--- src/rtl/vga_stream_check_if.sv ---
// Pixel stream bundle shared by the timing generator, the drawing stages and
// the stream checker. Carries the 12-bit counters, syncs, blanks and RGB.
// Modports: in (sink side, all inputs), out (source side, all outputs).
interface vga_if;
    logic [11:0] vcount;
    logic        vsync;
    logic        vblnk;
    logic [11:0] hcount;
    logic        hsync;
    logic        hblnk;
    logic [11:0] rgb;

    modport in  (input  vcount, vsync, vblnk, hcount, hsync, hblnk, rgb);
    modport out (output vcount, vsync, vblnk, hcount, hsync, hblnk, rgb);
endinterface

--- src/rtl/vga_stream_check.sv ---
// Purpose : passive SVGA stream monitor; locks to the frame, checks counter
//           sequence, blanking, rgb-in-blank and sync widths, counts frames
//           and errors, and captures the rgb at one programmable coordinate.
// Latency : a sample on `in` is registered at edge k, results are visible
//           after edge k+1.
// Backpressure: none; the block is a pure sink and drives nothing upstream.
// Ports   : clk, rst (sync, active high), in (vga_if sink), clr (pulse that
//           clears err_flags/err_cnt), pix_x/pix_y (capture coordinate),
//           locked, frame_cnt, err_flags, err_cnt, pix_rgb, pix_valid.
module vga_stream_check #(
    parameter int H_TOTAL  = 1056,
    parameter int H_ACTIVE = 800,
    parameter int V_TOTAL  = 628,
    parameter int V_ACTIVE = 600,
    parameter int HSYNC_W  = 128,
    parameter int VSYNC_W  = 4
) (
    input  logic        clk,
    input  logic        rst,
    vga_if.in           in,
    input  logic        clr,
    input  logic [11:0] pix_x,
    input  logic [11:0] pix_y,
    output logic        locked,
    output logic [15:0] frame_cnt,
    output logic [3:0]  err_flags,
    output logic [15:0] err_cnt,
    output logic [11:0] pix_rgb,
    output logic        pix_valid
);

    localparam logic [11:0] H_LAST   = 12'(H_TOTAL - 1);
    localparam logic [11:0] V_LAST   = 12'(V_TOTAL - 1);
    localparam logic [11:0] H_ACT12  = 12'(H_ACTIVE);
    localparam logic [11:0] V_ACT12  = 12'(V_ACTIVE);
    localparam logic [11:0] HSYNC_12 = 12'(HSYNC_W);
    localparam logic [11:0] VSYNC_12 = 12'(VSYNC_W);

    typedef struct packed {
        logic [11:0] hcount;
        logic [11:0] vcount;
        logic        hsync;
        logic        vsync;
        logic        hblnk;
        logic        vblnk;
        logic [11:0] rgb;
    } smp_t;

    typedef enum logic {
        SEEK   = 1'b0,
        LOCKED = 1'b1
    } state_t;

    state_t state, next_state;

    // Stage A: current sample. a_vld is low until the first sample after
    // reset has been taken, so the zeroed register never looks like (0,0).
    smp_t        a;
    logic        a_vld;

    // Stage B: only the fields the checks compare against are kept.
    logic [11:0] b_hcount;
    logic [11:0] b_vcount;
    logic        b_hsync;
    logic        b_vsync;

    // Sync pulse measurement; *_arm marks a pulse whose rising edge was seen
    // while locked, so pulses already running at lock time are not judged.
    logic [11:0] hs_cnt;
    logic [11:0] vs_cnt;
    logic        hs_arm;
    logic        vs_arm;

    logic        is_locked;
    logic        h_wrap;
    logic        line_wrap;
    logic [11:0] exp_h;
    logic [11:0] exp_v;
    logic        seq_err;
    logic        blank_err;
    logic        rgb_err;
    logic        hs_rise;
    logic        hs_fall;
    logic        vs_rise;
    logic        vs_fall;
    logic        hs_err;
    logic        vs_err;
    logic [3:0]  new_err;
    logic        any_err;
    logic        a_origin;
    logic        b_origin;

    assign is_locked = (state == LOCKED);
    assign locked    = is_locked;

    // ---------------------------------------------------------------
    // Stage A / Stage B registers
    // ---------------------------------------------------------------
    always_ff @(posedge clk) begin
        if (rst) begin
            a        <= '0;
            a_vld    <= 1'b0;
            b_hcount <= '0;
            b_vcount <= '0;
            b_hsync  <= 1'b0;
            b_vsync  <= 1'b0;
        end else begin
            a.hcount <= in.hcount;
            a.vcount <= in.vcount;
            a.hsync  <= in.hsync;
            a.vsync  <= in.vsync;
            a.hblnk  <= in.hblnk;
            a.vblnk  <= in.vblnk;
            a.rgb    <= in.rgb;
            a_vld    <= 1'b1;
            b_hcount <= a.hcount;
            b_vcount <= a.vcount;
            b_hsync  <= a.hsync;
            b_vsync  <= a.vsync;
        end
    end

    // ---------------------------------------------------------------
    // Checks: A against B and against the timing parameters
    // ---------------------------------------------------------------
    always_comb begin
        h_wrap    = (b_hcount == H_LAST);
        exp_h     = h_wrap ? 12'd0 : b_hcount + 12'd1;
        exp_v     = b_vcount;
        if (h_wrap) begin
            exp_v = (b_vcount == V_LAST) ? 12'd0 : b_vcount + 12'd1;
        end
        line_wrap = h_wrap && (a.hcount == 12'd0);

        seq_err   = (a.hcount != exp_h) || (a.vcount != exp_v);
        blank_err = (a.hblnk != (a.hcount >= H_ACT12)) ||
                    (a.vblnk != (a.vcount >= V_ACT12));
        rgb_err   = (a.hblnk || a.vblnk) && (a.rgb != 12'd0);

        hs_rise   =  a.hsync && !b_hsync;
        hs_fall   = !a.hsync &&  b_hsync;
        vs_rise   =  a.vsync && !b_vsync;
        vs_fall   = !a.vsync &&  b_vsync;
        hs_err    = hs_fall && hs_arm && (hs_cnt != HSYNC_12);
        vs_err    = vs_fall && vs_arm && (vs_cnt != VSYNC_12);

        new_err   = 4'd0;
        if (is_locked) begin
            new_err = {hs_err || vs_err, rgb_err, blank_err, seq_err};
        end
        any_err   = |new_err;

        a_origin  = (a.hcount == 12'd0) && (a.vcount == 12'd0);
        b_origin  = (b_hcount == 12'd0) && (b_vcount == 12'd0);
    end

    // ---------------------------------------------------------------
    // Lock state machine
    // ---------------------------------------------------------------
    always_comb begin
        next_state = state;
        case (state)
            SEEK: begin
                if (a_vld && a_origin) begin
                    next_state = LOCKED;
                end
            end
            LOCKED: begin
                if (seq_err) begin
                    next_state = SEEK;
                end
            end
            default: next_state = SEEK;
        endcase
    end

    always_ff @(posedge clk) begin
        if (rst) begin
            state <= SEEK;
        end else begin
            state <= next_state;
        end
    end

    // ---------------------------------------------------------------
    // Sync width measurement
    // hs_cnt: consecutive high samples of A.hsync, restarted at 1 on a rise.
    // vs_cnt: line starts seen while A.vsync is high; a pulse that rises
    //         on a line start counts that line too.
    // ---------------------------------------------------------------
    always_ff @(posedge clk) begin
        if (rst) begin
            hs_cnt <= '0;
            vs_cnt <= '0;
            hs_arm <= 1'b0;
            vs_arm <= 1'b0;
        end else begin
            if (hs_rise) begin
                hs_cnt <= 12'd1;
            end else if (a.hsync && (hs_cnt != 12'hFFF)) begin
                hs_cnt <= hs_cnt + 12'd1;
            end

            if (vs_rise) begin
                vs_cnt <= line_wrap ? 12'd1 : 12'd0;
            end else if (a.vsync && line_wrap && (vs_cnt != 12'hFFF)) begin
                vs_cnt <= vs_cnt + 12'd1;
            end

            if (hs_rise) begin
                hs_arm <= is_locked;
            end else if (hs_fall || !is_locked) begin
                hs_arm <= 1'b0;
            end

            if (vs_rise) begin
                vs_arm <= is_locked;
            end else if (vs_fall || !is_locked) begin
                vs_arm <= 1'b0;
            end
        end
    end

    // ---------------------------------------------------------------
    // Error flags / counters, frame counter, pixel capture
    // ---------------------------------------------------------------
    always_ff @(posedge clk) begin
        if (rst) begin
            err_flags <= '0;
            err_cnt   <= '0;
            frame_cnt <= '0;
            pix_rgb   <= '0;
            pix_valid <= 1'b0;
        end else begin
            // A clear in the same cycle as a new error keeps only the new one.
            if (clr) begin
                err_flags <= new_err;
                err_cnt   <= any_err ? 16'd1 : 16'd0;
            end else begin
                err_flags <= err_flags | new_err;
                if (any_err && (err_cnt != 16'hFFFF)) begin
                    err_cnt <= err_cnt + 16'd1;
                end
            end

            // Only a transition into (0,0) counts, so the lock cycle itself
            // (state still SEEK) never bumps the count.
            if (is_locked && a_origin && !b_origin) begin
                frame_cnt <= frame_cnt + 16'd1;
            end

            pix_valid <= 1'b0;
            if (a_vld && (a.hcount == pix_x) && (a.vcount == pix_y)) begin
                pix_rgb   <= a.rgb;
                pix_valid <= 1'b1;
            end
        end
    end

endmodule

--- src/flat_wrapper.sv ---
// flat-port wrapper written by rule: the top's interface ports become plain ports
module vga_stream_check_flat 
#(
    parameter int H_TOTAL  = 1056,
    parameter int H_ACTIVE = 800,
    parameter int V_TOTAL  = 628,
    parameter int V_ACTIVE = 600,
    parameter int HSYNC_W  = 128,
    parameter int VSYNC_W  = 4
)
  (clk, rst, clr, pix_x, pix_y, locked, frame_cnt, err_flags, err_cnt, pix_rgb, pix_valid, in_vcount, in_vsync, in_vblnk, in_hcount, in_hsync, in_hblnk, in_rgb);
  vga_if in_i ();
  input  logic clk;
  input  logic rst;
  input  logic clr;
  input  logic [11:0] pix_x;
  input  logic [11:0] pix_y;
  output logic locked;
  output logic [15:0] frame_cnt;
  output logic [3:0] err_flags;
  output logic [15:0] err_cnt;
  output logic [11:0] pix_rgb;
  output logic pix_valid;
  input wire logic [$bits(in_i.vcount)-1:0] in_vcount;
  input wire logic [$bits(in_i.vsync)-1:0] in_vsync;
  input wire logic [$bits(in_i.vblnk)-1:0] in_vblnk;
  input wire logic [$bits(in_i.hcount)-1:0] in_hcount;
  input wire logic [$bits(in_i.hsync)-1:0] in_hsync;
  input wire logic [$bits(in_i.hblnk)-1:0] in_hblnk;
  input wire logic [$bits(in_i.rgb)-1:0] in_rgb;
  assign in_i.vcount = in_vcount;
  assign in_i.vsync = in_vsync;
  assign in_i.vblnk = in_vblnk;
  assign in_i.hcount = in_hcount;
  assign in_i.hsync = in_hsync;
  assign in_i.hblnk = in_hblnk;
  assign in_i.rgb = in_rgb;
  vga_stream_check #(.H_TOTAL(H_TOTAL), .H_ACTIVE(H_ACTIVE), .V_TOTAL(V_TOTAL), .V_ACTIVE(V_ACTIVE), .HSYNC_W(HSYNC_W), .VSYNC_W(VSYNC_W)) u_core (.clk(clk), .rst(rst), .in(in_i), .clr(clr), .pix_x(pix_x), .pix_y(pix_y), .locked(locked), .frame_cnt(frame_cnt), .err_flags(err_flags), .err_cnt(err_cnt), .pix_rgb(pix_rgb), .pix_valid(pix_valid));
endmodule
--- config.mk ---
export PLATFORM = ihp-sg13g2
export DESIGN_NAME = vga_stream_check_flat
export DESIGN_NICKNAME = d
export VERILOG_FILES = /design/src/rtl/vga_stream_check_if.sv /design/src/rtl/vga_stream_check.sv /design/src/flat_wrapper.sv
export SDC_FILE = /design/constraint.sdc
export NUM_CORES = 1
export LEC_CHECK = 0
export BUFFER_PORTS_ARGS = -buffer_cell sg13g2_buf_2
export CAP_MARGIN = 15
export CORE_ASPECT_RATIO = 1.2
export CORE_MARGIN = 20
export CORE_UTILIZATION = 58
export DETAILED_ROUTE_END_ITERATION = 6
export PLACE_DENSITY_LB_ADDON = 0.12
export RECOVER_POWER = 25
export SYNTH_ARGS = -nofsm -noshare
export SYNTH_HDL_FRONTEND = slang
export SYNTH_SLANG_ARGS = --single-unit
--- constraint.sdc ---
create_clock -name clk -period 2.28 [get_ports clk]
set_input_delay 0.228 -clock clk [delete_from_list [all_inputs] [get_ports clk]]
set_output_delay 0.228 -clock clk [all_outputs]
set_load 0.05 [all_outputs]
# Word-level counts from Yosys, hierarchy flattened
# Cells that the tools add are included.
[totals]
inputBits = 67
ff_bits = 143
elab_cells = 113
out_inout_bits = 50
[op_classes]
magnitude_cmp = 2
bitwise_logic = 2
n_mux = 22
n_addsub = 6
n_eq_ne = 13
reduce_logical = 45
[op_table]
columns = ["op", "n"]
rows = [
  ["2-to-1 mux 12 bit", 5],
  ["adder 12 x 1 -> 12 bit (second input constant)", 4],
  ["zero test 12 bit", 4],
  ["adder 16 x 1 -> 16 bit (second input constant)", 2],
  ["2-to-1 mux 16 bit", 2],
  ["== test 12 bit", 2],
  ["greater-or-equal comparator 12 x 10 -> 1 bit (second input constant)", 2],
  ["inequality test 12 bit", 2],
  ["inequality test 12 bit (second input constant)", 2],
  ["logical AND 1 bit", 21],
  ["inequality test 16 bit (second input constant)", 1],
  ["== test 12 x 10 -> 1 bit (second input constant)", 1],
  ["== test 12 x 11 -> 1 bit (second input constant)", 1],
  ["2-to-1 mux 1 bit", 12],
  ["inequality test 12 x 3 -> 1 bit (second input constant)", 1],
  ["inequality test 12 x 8 -> 1 bit (second input constant)", 1],
  ["nonzero test 12 bit", 1],
  ["nonzero test 2 bit", 5],
  ["2-to-1 mux 4 bit", 2],
  ["zero test 1 bit", 6],
  ["logical OR 1 bit", 6],
  ["bitwise OR 4 bit", 1],
  ["OR reduction 4 bit", 1],
  ["inequality test 1 bit", 2],
  ["3 further kinds", 3],
]

# Depth between registers and ports, before layout
# Gate-level depths: netlist (run 1).
[logic_depth]
word_depth = 10
mapped_depth = 14
depth_no_buf = 9

# Worst setup path after synthesis (run 1)
# No wires, ideal clock.
[synth_timing]
kind = "flip-flop to flip-flop"
start = "register u_core.a[37] in the netlist's numbering"
end = "register u_core.frame_cnt[15]"
setup_time_ns = 0.121
path_stages_with_launch = 12
slack_ns = 0.352
arrival_ns = 1.807
period_less_slack_ns = 1.928
required_ns = 2.159
path_buffers = 2
path_cell_list = "dfrbpq_1 > buf_16 > nor4_2 > nand4_1 > or2_1 > buf_4 > nor4_2 > nand4_1 > nor4_2 > nand4_1 > or3_1 > a21oi_2"
[synth_between]
elab_chain_cells = 4
[synth_rtl]
columns = ["element", "line", "source"]
rows = [
  ["from (decl)", "vga_stream_check.sv:58", "smp_t a;"],
  ["zero test 12 bit", "vga_stream_check.sv:153", "a_origin = (a.hcount == 12'd0) && (a.vcount == 12'd0);"],
  ["logical AND 1 bit", "vga_stream_check.sv:153", ""],
  ["logical AND 1 bit (2 in series)", "vga_stream_check.sv:248", "if (is_locked && a_origin && !b_origin) begin"],
  ["to (signal assigned)", "vga_stream_check.sv:249", "frame_cnt <= frame_cnt + 16'd1;"],
  ["to (decl)", "vga_stream_check.sv:25", "output logic [15:0] frame_cnt,"],
]
# Every way passes these cells.
# A chain may end at the register's enable or synchronous reset.

# Final worst setup path (run 1)
[layout_timing]
start = "register u_core.b_hcount[6]"
end = "register u_core.err_cnt[7]"
[layout_between]
elab_chain_cells = 8
word_cells_on_any_way = 11
classes_between = "add/sub (1); eq/ne (3); mux (3); reduce/logical (4)"
[layout_rtl]
columns = ["element", "line", "source"]
rows = [
  ["from (decl)", "vga_stream_check.sv:62", "logic [11:0] b_hcount;"],
  ["from (signal assigned)", "vga_stream_check.sv:116", "b_hcount <= a.hcount;"],
  ["adder 12 x 1 -> 12 bit / == test 12 x 11 -> 1 bit (equally long branches)", "vga_stream_check.sv:128, vga_stream_check.sv:127", ""],
  ["2-to-1 mux 12 bit (on tied branches)", "vga_stream_check.sv:128, vga_stream_check.sv:130", ""],
  ["inequality test 12 bit", "vga_stream_check.sv:135", "seq_err = (a.hcount != exp_h) || (a.vcount != exp_v);"],
  ["logical OR 1 bit (*)", "vga_stream_check.sv:135", ""],
  ["2-to-1 mux 4 bit (*)", "vga_stream_check.sv:148", "if (is_locked) begin"],
  ["OR reduction 4 bit (*)", "vga_stream_check.sv:151", "any_err = |new_err;"],
  ["logical AND 1 bit (*)", "vga_stream_check.sv:241", "if (any_err && (err_cnt != 16'hFFFF)) begin"],
  ["nonzero test 2 bit (no line) (*)", "-", ""],
  ["to (signal assigned)", "vga_stream_check.sv:238", "err_cnt <= any_err ? 16'd1 : 16'd0;"],
  ["to (signal assigned)", "vga_stream_check.sv:242", "err_cnt <= err_cnt + 16'd1;"],
  ["to (decl)", "vga_stream_check.sv:27", "output logic [15:0] err_cnt,"],
]
# Every way passes the cells marked *; elsewhere a longest branch is shown, timed or not.

==> results of run 1 <==
metal layers:
layer   GRT usage [%]  share of wire, %
Metal2          27.52                56
Metal5              0                 0
Metal3          13.59                39
Metal4         0.1964               5.1
timing repair:
item,4_1_cts,5_1_grt
hold buffers,23,6
gates resized for setup,0,3
setup buffers,0,7
endpoints found under the setup margin,0,13
hold endpoints to repair,23,6
final timing paths:
kind,start,endpoint,slack (ns),depth (start not counted)
worst max-delay path,u_core.b_hcount[6],u_core.err_cnt[7],0.09,14
worst min-delay path,in_rgb[8],u_core.a[8],0.02,2
worst max register to register,u_core.b_hcount[6],u_core.err_cnt[7],0.09,14
worst min register to register,u_core.hs_arm,u_core.hs_arm,0.30,2
layout by cell type (no fill, tap or decap), drive strengths merged:
cell,synthesis,final
mux4,1,1
nand3,40,40
or3,2,2
tiehi,1,143
and4,21,21
mux2,22,22
a22oi,6,6
xor2,48,48
or4,3,3
nor2,78,78
and2,36,36
nor3,28,28
inv,41,56
nor4,37,37
dlygate4sd3,0,29
nand2,43,43
xnor2,30,30
o21ai,25,25
dfrbpq,143,143
buf,62,225
a21o,13,13
nand4,26,26
nor2b,74,74
nand3b,1,1
nand2b,5,5
a221oi,11,11
a21oi,30,30
and3,6,6
or2,12,12
kinds of logic (layout without fill, tap and decap cells):
family,after synthesis,after routing
AND/OR/NAND/NOR,412,412
flip-flops,143,143
buffers and inverters,103,310
AO/OA/AOI/OAI,85,85
XOR/XNOR,78,78
multiplexers,23,23
other,1,143
sequential cells by signal (all words and copies together) (netlist names), 4 cells and up:
name,flops
u_core.pix_rgb,12
u_core.a,40
u_core.err_cnt,16
u_core.hs_cnt,12
u_core.err_flags,4
u_core.b_vcount,12
u_core.frame_cnt,16
u_core.b_hcount,12
u_core.vs_cnt,12
power breakdown:
group	switching [W]	total, W	internal [W]
Combinational	0.000180	0.000341	0.000161
Clock	0.000909	0.00301	0.00210
Sequential	0.0000416	0.00350	0.00346
Total	0.00113	0.00685	0.00571
critical path: cells and delay by family (launching register included):
kind,cells,cell delay [ns]
simple gates,6,0.98
buf+inv,5,0.51
flops,1,0.21
compound gates,2,0.20
mux,1,0.16
Yosys cell counts, types with 3 or more instances:
cell / count
sg13g2_or2_1: 12
sg13g2_buf_1: 35
sg13g2_xor2_1: 48
sg13g2_dfrbpq_1: 143
sg13g2_xnor2_1: 30
sg13g2_a21o_1: 13
sg13g2_and2_1: 36
sg13g2_nor2_1: 78
sg13g2_nor4_2: 5
sg13g2_mux2_1: 22
sg13g2_buf_4: 8
sg13g2_and3_1: 6
sg13g2_a22oi_1: 6
sg13g2_buf_2: 13
sg13g2_nand2b_1: 5
sg13g2_and4_1: 21
sg13g2_a221oi_1: 11
sg13g2_buf_8: 4
sg13g2_nor2b_1: 74
sg13g2_o21ai_1: 25
sg13g2_a21oi_1: 29
sg13g2_nor3_1: 27
sg13g2_or4_1: 3
sg13g2_inv_1: 41
sg13g2_nor4_1: 32
sg13g2_nand2_1: 43
sg13g2_nand4_1: 26
sg13g2_nand3_1: 40
metrics by stage:
stage               setup WS [ns]  cells  power [W]
CTS                       0.06788   1181   0.006849
floorplan                  0.3518    987   0.003730
global route             -0.01172   1194   0.007027
finish                    0.09270   1194   0.006845
detailed placement        0.08924   1094   0.003820
global placement           0.1366   1094   0.003815
final cells by class:
cell class | count | area [µm²] | area share, %
Sequential cell | 143 | 7005 | 38.61
Multi-Input combinational cell | 598 | 6323 | 34.85
Timing Repair Buffer | 205 | 1969 | 10.85
Clock buffer | 49 | 1504 | 8.290
Tie cell | 143 | 1038 | 5.720
Inverter | 41 | 223.2 | 1.230
Clock inverter | 15 | 81.65 | 0.4500
==> results.py, run 1 <==
metrics = {
    "pwr": {
        "static-leakage-power_nw": 466.8,
        "vdd_drop_max_uv": 5358,
        "cellPowerDensity_nw_per_um2": 377.3,
    },
    "timing": {
        "timing.final.max_slew_violations": 0,
        "drv_fanout": 1,
        "final_period_minus_worst_setup_slack_ns": 2.187,
        "remaining_max_slew_budget_at_the_tightest_pin_pct": 84.70,
        "timing.hold.ws_ns": 0.02263,
        "min_period_over_period_pct": 95.93,
        "max_freq_ghz": 0.4572,
        "finalSetupViolations": 0,
        "worst-slew-pin-transition_ns": 0.3837,
        "final.setup_skew_ns": 0.007639,
        "fin_setup_tns_ns": 0,
        "finalHoldViolCount": 0,
    },
    "synth": {
        "yosysUniqueCellTypes": 35,
        "synth_area_per_cell_um2": 16.84,
        "synth-compound-area-share_pct": 6.284,
        "yosys.area.top_type_share_pct": 49.23,
        "yosysTopAreaCell": "sg13g2_dfrbpq_1",
        "synthesis.instances": 845,
        "area_of_the_mapped_netlist_um2": 14230,
        "synth_comb_area_leader": "simple AND/OR/NAND/NOR gates",
        "postSynthRegisterBits": 143,
        "synth_mux_area_share_pct": 3.073,
        "synthTopCellsByArea": "sg13g2_dfrbpq_1, sg13g2_xor2_1, sg13g2_nor2b_1",
        "synth-warning-count": 1,
        "synth-seq-area-share_pct": 49.23,
        "post_synth_and_or_nand_nor_area_fraction_pct": 27.11,
        "dominantRegCellSynth": "sg13g2_dfrbpq_1",
        "synth_xor_xnor_area_share_pct": 7.956,
    },
    "die": {
        "die_area_um2": 38720,
        "core_region_area_um2": 23710,
        "die_width_um": 183.0,
        "core.rowCount": 44,
        "die_height_um": 211.6,
        "io_pins": 117,
        "num_tap_cells": 0,
        "initial_utilization_pct": 60.02,
    },
    "cts": {
        "cts_sinks": 143,
        "cts_buffers": 49,
        "cts_buffer_depth": 3,
        "clk_pin_slew_worst_paths_ns": 0.03,
        "root_buffer": "sg13g2_buf_8",
        "tritoncts": "built",
        "cts_max_level": 5,
        "insertion_delay_ns": 0.37,
    },
    "routing": {
        "number_of_iterations_in_the_first_detailed_routing_pass": 4,
        "routed_via_density": 5.665,
        "metal4_wirelength_mm": 1.472,
        "postRouteWirelength_mm": 28.82,
        "route.vias.total": 6764,
        "metal2_wire_length_mm": 16.18,
        "drt_first_iter_violations": 348,
        "drt-wirelength-per-cell_um": 24.14,
        "final_antenna_net_count": 0,
        "metal3WireLength_mm": 11.17,
        "drc": 0,
    },
    "setup_path": {
        "worst-endpoint-required_ns": 2.52,
        "critical_path.endpoint_type": "flop",
        "critical_path_cell_by_cell": "nor4_2 -> nand4_1 -> buf_2 -> buf_2 -> nor2_1 -> a221oi_1 -> nor4_1 -> and4_1 -> a221oi_1 -> buf_2 -> buf_1 -> buf_1 -> nand3_1 -> mux2_1",
        "cpMostUsedCell": "sg13g2_buf_2",
        "setup.worst_path.class": "reg -> reg",
        "critPathSlowestCell": "sg13g2_nor4_2",
        "worst-endpoint-arrival_ns": 2.43,
        "crit_path_start_kind": "flop",
        "maximum_cell_stage_delay_along_the_critical_path_ns": 0.25,
        "cp_max_fo": 8,
    },
    "placement": {
        "place.gp.congestion": 0.5623,
        "hpwl_mm": 21.73,
        "io_buffers": 116,
        "total_cell_area_at_the_placement_stage_um2": 16030,
    },
    "finish": {
        "utilization_pct": 76.52,
        "n_antenna_cell": 0,
        "drive_gt1_share_pct": 14.82,
        "layout.nets": 1248,
        "n_fill_cell": 1023,
        "syn2layout_area_growth_pct": 27.50,
        "layout.cell_area.non_filler_um2": 18140,
    },
    "run_status": {
        "run_status": "complete, but fails checks",
        "failed_checks": "fanout limit",
    },
    "global_routing": {
        "grt_first_pass_wirelength_mm": 44.28,
        "grt_pass1_vias": 6642,
        "grt_usage_pct": 9.915,
        "grt_start_max_net_pins": 17,
        "antenna_found_initial": 0,
        "gr-total-overflow": 0,
    },
    "run": {
        "maxCapViolCount": 0,
    },
    "worst_hold_path": {
        "min_delay_worst_type": "in -> reg",
    },
}
Power figures use the tool's default switching activity.
==> run 2: changes to the inputs <==
ABC_AREA = 1   (was default)
CORE_UTILIZATION = 57   (was 58)
PLACE_DENSITY = 0.82   (was default)
PLACE_DENSITY_LB_ADDON = default   (was 0.12)
==> results.py, run 2 <==
metrics = {
    "run_status": {
        "run_status": "complete, but fails checks",
        "failed_checks": "fanout limit",
    },
    "setup_path": {
        "worst-endpoint-required_ns": 2.52,
        "worst-endpoint-arrival_ns": 2.44,
        "critical_path_cell_by_cell": "nand2_2 -> nor3_2 -> nand4_1 -> nor3_2 -> buf_2 -> nand2_2 -> nand2_1 -> nand2_1 -> xnor2_1 -> nor2_1 -> nand2_1 -> nor2_2 -> nand2_2 -> nand2_2 -> nand2_2 -> nand2_2 -> nand2_2 -> buf_8 -> nor2_2 -> a21oi_2",
        "cpMostUsedCell": "sg13g2_nand2_2",
        "crit_path_start_kind": "flop",
        "critical_path.endpoint_type": "flop",
        "critPathSlowestCell": "sg13g2_nor3_2",
        "maximum_cell_stage_delay_along_the_critical_path_ns": 0.22,
        "cp_max_fo": 8,
        "timing.critical_path.buf_inv": 2,
        "critical_path.top_delay_family": "simple AND/OR/NAND/NOR gates",
        "setup.worst_path.class": "reg -> reg",
    },
    "cts": {
        "clk_pin_slew_worst_paths_ns": 0.03,
        "cts_max_level": 5,
        "cts_buffers": 49,
        "tritoncts": "built",
        "cts_sinks": 143,
        "insertion_delay_ns": 0.36,
        "cts_buffer_depth": 3,
        "root_buffer": "sg13g2_buf_8",
    },
    "finish": {
        "layout.cells.most_common_list": "sg13g2_tiehi, sg13g2_dfrbpq_1, sg13g2_inv_1",
        "layout.nets": 1302,
        "multi_input_area_um2": 5452,
        "largest_register_ff_count": 40,
        "layout.cell_area.non_filler_um2": 17510,
        "n_antenna_cell": 0,
        "final_common_cell": "sg13g2_tiehi",
        "area.sequential_um2": 7018,
        "drive_gt1_share_pct": 17.23,
        "n_fill_cell": 957,
        "syn2layout_area_growth_pct": 32.49,
        "utilization_pct": 77.67,
        "regMostFlops": "u_core.a",
        "largest_registers": "u_core.a: 40 flops, u_core.err_cnt: 16 flops, u_core.frame_cnt: 16 flops",
    },
    "timing": {
        "timing.final.max_slew_violations": 0,
        "worst-slew-pin-transition_ns": 0.2731,
        "max_freq_ghz": 0.4545,
        "drv_fanout": 1,
        "final.setup_skew_ns": 0.006549,
        "finalHoldViolCount": 0,
        "grt_setup_unrepaired": "yes",
        "finalSetupViolations": 0,
        "remaining_max_slew_budget_at_the_tightest_pin_pct": 89.11,
        "final_period_minus_worst_setup_slack_ns": 2.200,
        "min_period_over_period_pct": 96.49,
        "finalWorstSetupSlack_ns": 0.07993,
    },
    "routing": {
        "number_of_iterations_in_the_first_detailed_routing_pass": 4,
        "routed_via_density": 5.197,
        "postRouteWirelength_mm": 27.00,
        "final_antenna_net_count": 0,
        "drt_first_iter_violations": 314,
        "route.vias.total": 6486,
        "drc": 0,
        "drt-wirelength-per-cell_um": 21.63,
    },
    "synth": {
        "synth_area_per_cell_um2": 15.16,
        "synth-warning-count": 1,
        "synth-seq-area-share_pct": 53.00,
        "yosysUniqueCellTypes": 30,
        "yosysTopAreaCell": "sg13g2_dfrbpq_1",
        "yosys.area.top_type_share_pct": 53.00,
        "post-synth-top-count-cell": "sg13g2_dfrbpq_1",
        "postSynthRegisterBits": 143,
        "post_synth_most_frequent_cells": "sg13g2_dfrbpq_1, sg13g2_nor2_1, sg13g2_nand2_1, sg13g2_inv_1, sg13g2_nor2b_1",
        "area_of_the_mapped_netlist_um2": 13220,
        "synthesis.instances": 872,
        "dominantRegCellSynth": "sg13g2_dfrbpq_1",
        "synthTopCellsByArea": "sg13g2_dfrbpq_1, sg13g2_nor2_1, sg13g2_nand2_1",
    },
    "die": {
        "die_width_um": 179.0,
        "die_height_um": 206.8,
        "initial_utilization_pct": 58.62,
        "core_region_area_um2": 22550,
        "core.rowCount": 43,
        "num_tap_cells": 0,
        "die_area_um2": 37020,
        "io_pins": 117,
    },
    "global_routing": {
        "grtUsagemetal2_pct": 25.63,
        "gr-total-overflow": 0,
        "global_route.usage.metal4_pct": 0.1951,
        "metal3_usage_pct": 13.85,
        "antenna_found_initial": 0,
        "grt_first_pass_wirelength_mm": 40.23,
        "grt_pass1_vias": 6217,
        "grt_start_max_net_pins": 17,
        "global_route.peak_usage_layer": "Metal2",
        "grt_usage_pct": 9.591,
    },
    "run": {
        "maxCapViolCount": 0,
    },
    "pwr": {
        "cellPowerDensity_nw_per_um2": 392.4,
        "static-leakage-power_nw": 430.4,
        "vdd_drop_max_uv": 12660,
        "report.power.total_w": 0.006871,
    },
    "worst_hold_path": {
        "min_delay_worst_type": "in -> reg",
    },
    "placement": {
        "io_buffers": 116,
        "place.gp.congestion": 0.5502,
        "total_cell_area_at_the_placement_stage_um2": 15370,
        "hpwl_mm": 20.26,
        "minimum_setup_slack_after_placement_ns": 0.01886,
    },
}
## run 2: final cells by class
cell class	instances	area share, %
Multi-Input combinational cell	593	31.13
Clock inverter	15	0.4662
Clock buffer	49	8.589
Tie cell	143	5.926
Timing Repair Buffer	187	10.06
Inverter	118	3.751
Sequential cell	143	40.07
## run 2: cells by family after synthesis
kind of cell | share of synthesized area, %
flip-flops | 53.00
AO/OA/AOI/OAI | 6.163
AND/OR/NAND/NOR | 30.21
XOR/XNOR | 4.393
buffers and inverters | 6.177
other | 0.05491
## run 2: final timing paths
path                      startpoint                  to  slack [ns]  cells past startpoint
hold / removal          in_hcount[3]        u_core.a[31]        0.02                      2
setup / recovery  u_core.b_hcount[1]  u_core.err_cnt[10]        0.08                     20
setup reg to reg  u_core.b_hcount[1]  u_core.err_cnt[10]        0.08                     20
hold reg to reg          u_core.a[3]   u_core.pix_rgb[3]        0.28                      2
## run 2: stage by stage
stage | hold slack [ns] | TNS, ns | std cells
global route | 0.004320 | -0.9278 | 1248
global placement | 0.2714 | 0 | 1145
detailed placement | 0.2722 | 0 | 1145
CTS | 0.00001302 | 0 | 1226
floorplan | 0.2644 | 0 | 1014
finish | 0.02162 | 0 | 1248
## run 2: timing repair
item	4_1_cts	5_1_grt
setup buffers	0	17
hold buffers	17	5
endpoints found under the setup margin	0	21
resized for setup	0	32
hold endpoints to repair	17	5
## run 2: report_power, final
| part | switching, W | total, W | internal, W |
|---|---|---|---|
| clock | 0.000894 | 0.00299 | 0.00210 |
| combinational | 0.000207 | 0.000357 | 0.000150 |
| sequential | 0.0000455 | 0.00352 | 0.00348 |
## run 2: per-layer routing
layer	part of all wire, %	vias up	wire length [µm]
Metal1	-	3503	-
Metal2	57	2822	15290
Metal3	40	161	10750
Metal4	3.5	0	954
Metal5	0	-	0
==> run 3: changes to the inputs <==
CORE_UTILIZATION = 51   (was 57)
PLACE_DENSITY = 0.74   (was 0.82)
==> results.py, run 3 (synthesized netlist as in run 2, its figures left out) <==
metrics = {
    "finish": {
        "final_common_cell": "sg13g2_tiehi",
        "syn2layout_area_growth_pct": 34.37,
        "largest_register_ff_count": 40,
        "utilization_pct": 71.32,
        "regMostFlops": "u_core.a",
        "n_fill_cell": 1168,
        "layout.nets": 1315,
        "drive_gt1_share_pct": 19.11,
        "layout.cell_area.non_filler_um2": 17760,
        "final-instance-count-excl-fill": 1261,
        "n_antenna_cell": 0,
        "layout.cells.most_common_list": "sg13g2_tiehi, sg13g2_dfrbpq_1, sg13g2_inv_1",
        "largest_registers": "u_core.a: 40 flops, u_core.err_cnt: 16 flops, u_core.frame_cnt: 16 flops",
    },
    "setup_path": {
        "setup.worst_path.class": "reg -> reg",
        "crit_path_start_kind": "flop",
        "worst_r2r_path_depth": 21,
        "critical_path.endpoint_type": "flop",
        "worst-endpoint-arrival_ns": 2.45,
        "cp_max_fo": 8,
        "r2r_setup_slack_ns": 0.08,
        "worst-endpoint-required_ns": 2.53,
    },
    "timing": {
        "grt_setup_unrepaired": "yes",
        "max_freq_ghz": 0.4542,
        "min_period_over_period_pct": 96.56,
        "drv_fanout": 1,
        "worst-slew-pin-transition_ns": 0.2482,
        "final.setup_skew_ns": 0.006267,
        "remaining_max_slew_budget_at_the_tightest_pin_pct": 90.10,
        "finalSetupViolations": 0,
        "finalHoldViolCount": 0,
        "final_period_minus_worst_setup_slack_ns": 2.202,
        "timing.final.max_slew_violations": 0,
        "fin_setup_tns_ns": 0,
    },
    "cts": {
        "cts_buffers": 49,
        "cts_max_level": 5,
        "tritoncts": "built",
        "root_buffer": "sg13g2_buf_8",
        "insertion_delay_ns": 0.37,
        "cts_buffer_depth": 3,
        "clk_pin_slew_worst_paths_ns": 0.03,
        "cts_sinks": 143,
    },
    "routing": {
        "metal2_wire_length_mm": 15.06,
        "drt-wirelength-per-cell_um": 21.20,
        "route.vias.total": 6374,
        "number_of_iterations_in_the_first_detailed_routing_pass": 4,
        "routed_via_density": 5.055,
        "drt_first_iter_violations": 319,
        "drc": 0,
        "final_antenna_net_count": 0,
        "metal4_wirelength_um": 949,
        "metal3WireLength_mm": 10.72,
        "postRouteWirelength_mm": 26.73,
    },
    "global_routing": {
        "grt_first_pass_wirelength_mm": 40.95,
        "grt_usage_pct": 8.896,
        "grtUsagemetal2_pct": 23.37,
        "gr-total-overflow": 0,
        "metal3_usage_pct": 13.13,
        "global_route.peak_usage_layer": "Metal2",
        "grt_start_max_net_pins": 17,
        "grt_pass1_vias": 6336,
        "global_route.usage.metal4_pct": 0,
        "antenna_found_initial": 0,
    },
    "run": {
        "maxCapViolCount": 0,
    },
    "die": {
        "num_tap_cells": 0,
        "core_region_area_um2": 24900,
        "die_height_um": 216.4,
        "core.rowCount": 45,
        "die_width_um": 187.0,
        "io_pins": 117,
        "die_area_um2": 40450,
        "initial_utilization_pct": 53.08,
    },
    "placement": {
        "place.gp.congestion": 0.5444,
        "io_buffers": 116,
        "dpl.cell_count": 1150,
        "total_cell_area_at_the_placement_stage_um2": 15410,
        "hpwl_mm": 20.37,
    },
    "run_status": {
        "run_status": "complete, but fails checks",
        "failed_checks": "fanout limit",
    },
    "pwr": {
        "static-leakage-power_nw": 562.6,
        "cellPowerDensity_nw_per_um2": 388.3,
        "vdd_drop_max_uv": 11520,
    },
    "worst_hold_path": {
        "min_delay_worst_type": "in -> reg",
        "hold_depth": 2,
    },
}
[run 3: cell types whose count changed in the layout (fill, tap and decap cells not counted), moves of 2 or more]
cell                  change
sg13g2_buf_2             +27
sg13g2_buf_1             -23
sg13g2_dlygate4sd3_1      +8
sg13g2_dfrbpq_1           +3
sg13g2_dfrbpq_2           -3
sg13g2_nand2_1            +2
sg13g2_nand2_2            -2
sg13g2_nor3_1             -2
sg13g2_nor3_2             +2
[run 3: final timing paths]
check / from / end
worst max-delay path: u_core.b_hcount[0] / u_core.err_cnt[2]
worst min-delay path: in_vblnk / u_core.a[12]
worst max register to register: u_core.b_hcount[0] / u_core.err_cnt[2]
worst min register to register: u_core.a[3] / u_core.pix_rgb[3]
[run 3: area by class of cell]
class	count	area, µm²	share of cell area, %
sequential	143	7013	39.48
multi-input combinational	593	5476	30.83
timing repair buffer	200	1994	11.23
clock buffer	49	1504	8.469
tie	143	1038	5.843
inverter	118	655.0	3.688
clock inverter	15	81.65	0.4597
[run 3: through the flow]
| step | total power (W) | hold slack (ns) | setup slack [ns] |
|---|---|---|---|
| after floorplan | 0.003747 | 0.2644 | 0.1208 |
| after global placement | 0.003859 | 0.2692 | 0.1060 |
| after detailed placement | 0.003864 | 0.2750 | 0.03054 |
| after CTS | 0.006906 | 0.001174 | 0.03591 |
| after global routing | 0.007107 | 0.0008425 | -0.03209 |
| final | 0.006897 | 0.02470 | 0.07837 |
[run 3: where the power goes]
part / total, W / switching, W / internal, W
Sequential: 0.00352 / 0.0000457 / 0.00348
Clock: 0.00301 / 0.000911 / 0.00210
Combinational: 0.000366 / 0.000205 / 0.000161
Total: 0.00690 / 0.00116 / 0.00574
[run 3: timing repair]
action                                 in CTS  in global routing
endpoints found under the hold margin      24                  6
cloned                                      0                  0
pin swaps                                   1                 17
setup endpoints to repair                   1                 21
resized for setup                           0                 35
setup buffers                               2                 15
hold buffers                               24                  6
[run 3: critical path: stages, from the launching register on]
cell	delay, ns
sg13g2_dfrbpq_2	0.21
sg13g2_nand2_2	0.07
sg13g2_nor3_2	0.23
sg13g2_nand4_1	0.23
sg13g2_nor3_2	0.17
sg13g2_buf_2	0.13
sg13g2_buf_1	0.08
sg13g2_nand2_1	0.05
sg13g2_nand2_1	0.04
sg13g2_nand2_1	0.06
sg13g2_xnor2_1	0.10
sg13g2_nor2_1	0.06
sg13g2_nand2_1	0.08
sg13g2_nor2_2	0.08
sg13g2_nand2_2	0.06
sg13g2_nand2_2	0.04
sg13g2_nand2_2	0.06
sg13g2_nand2_2	0.05
sg13g2_nand2_2	0.08
sg13g2_buf_8	0.11
sg13g2_nor2_2	0.06
sg13g2_a21oi_2	0.03
[run 3: routing by layer]
metal | up-vias | part of all wire, %
Metal1 | 3537 | -
Metal2 | 2692 | 56
Metal3 | 145 | 40
Metal4 | 0 | 3.5
Metal5 | - | 0
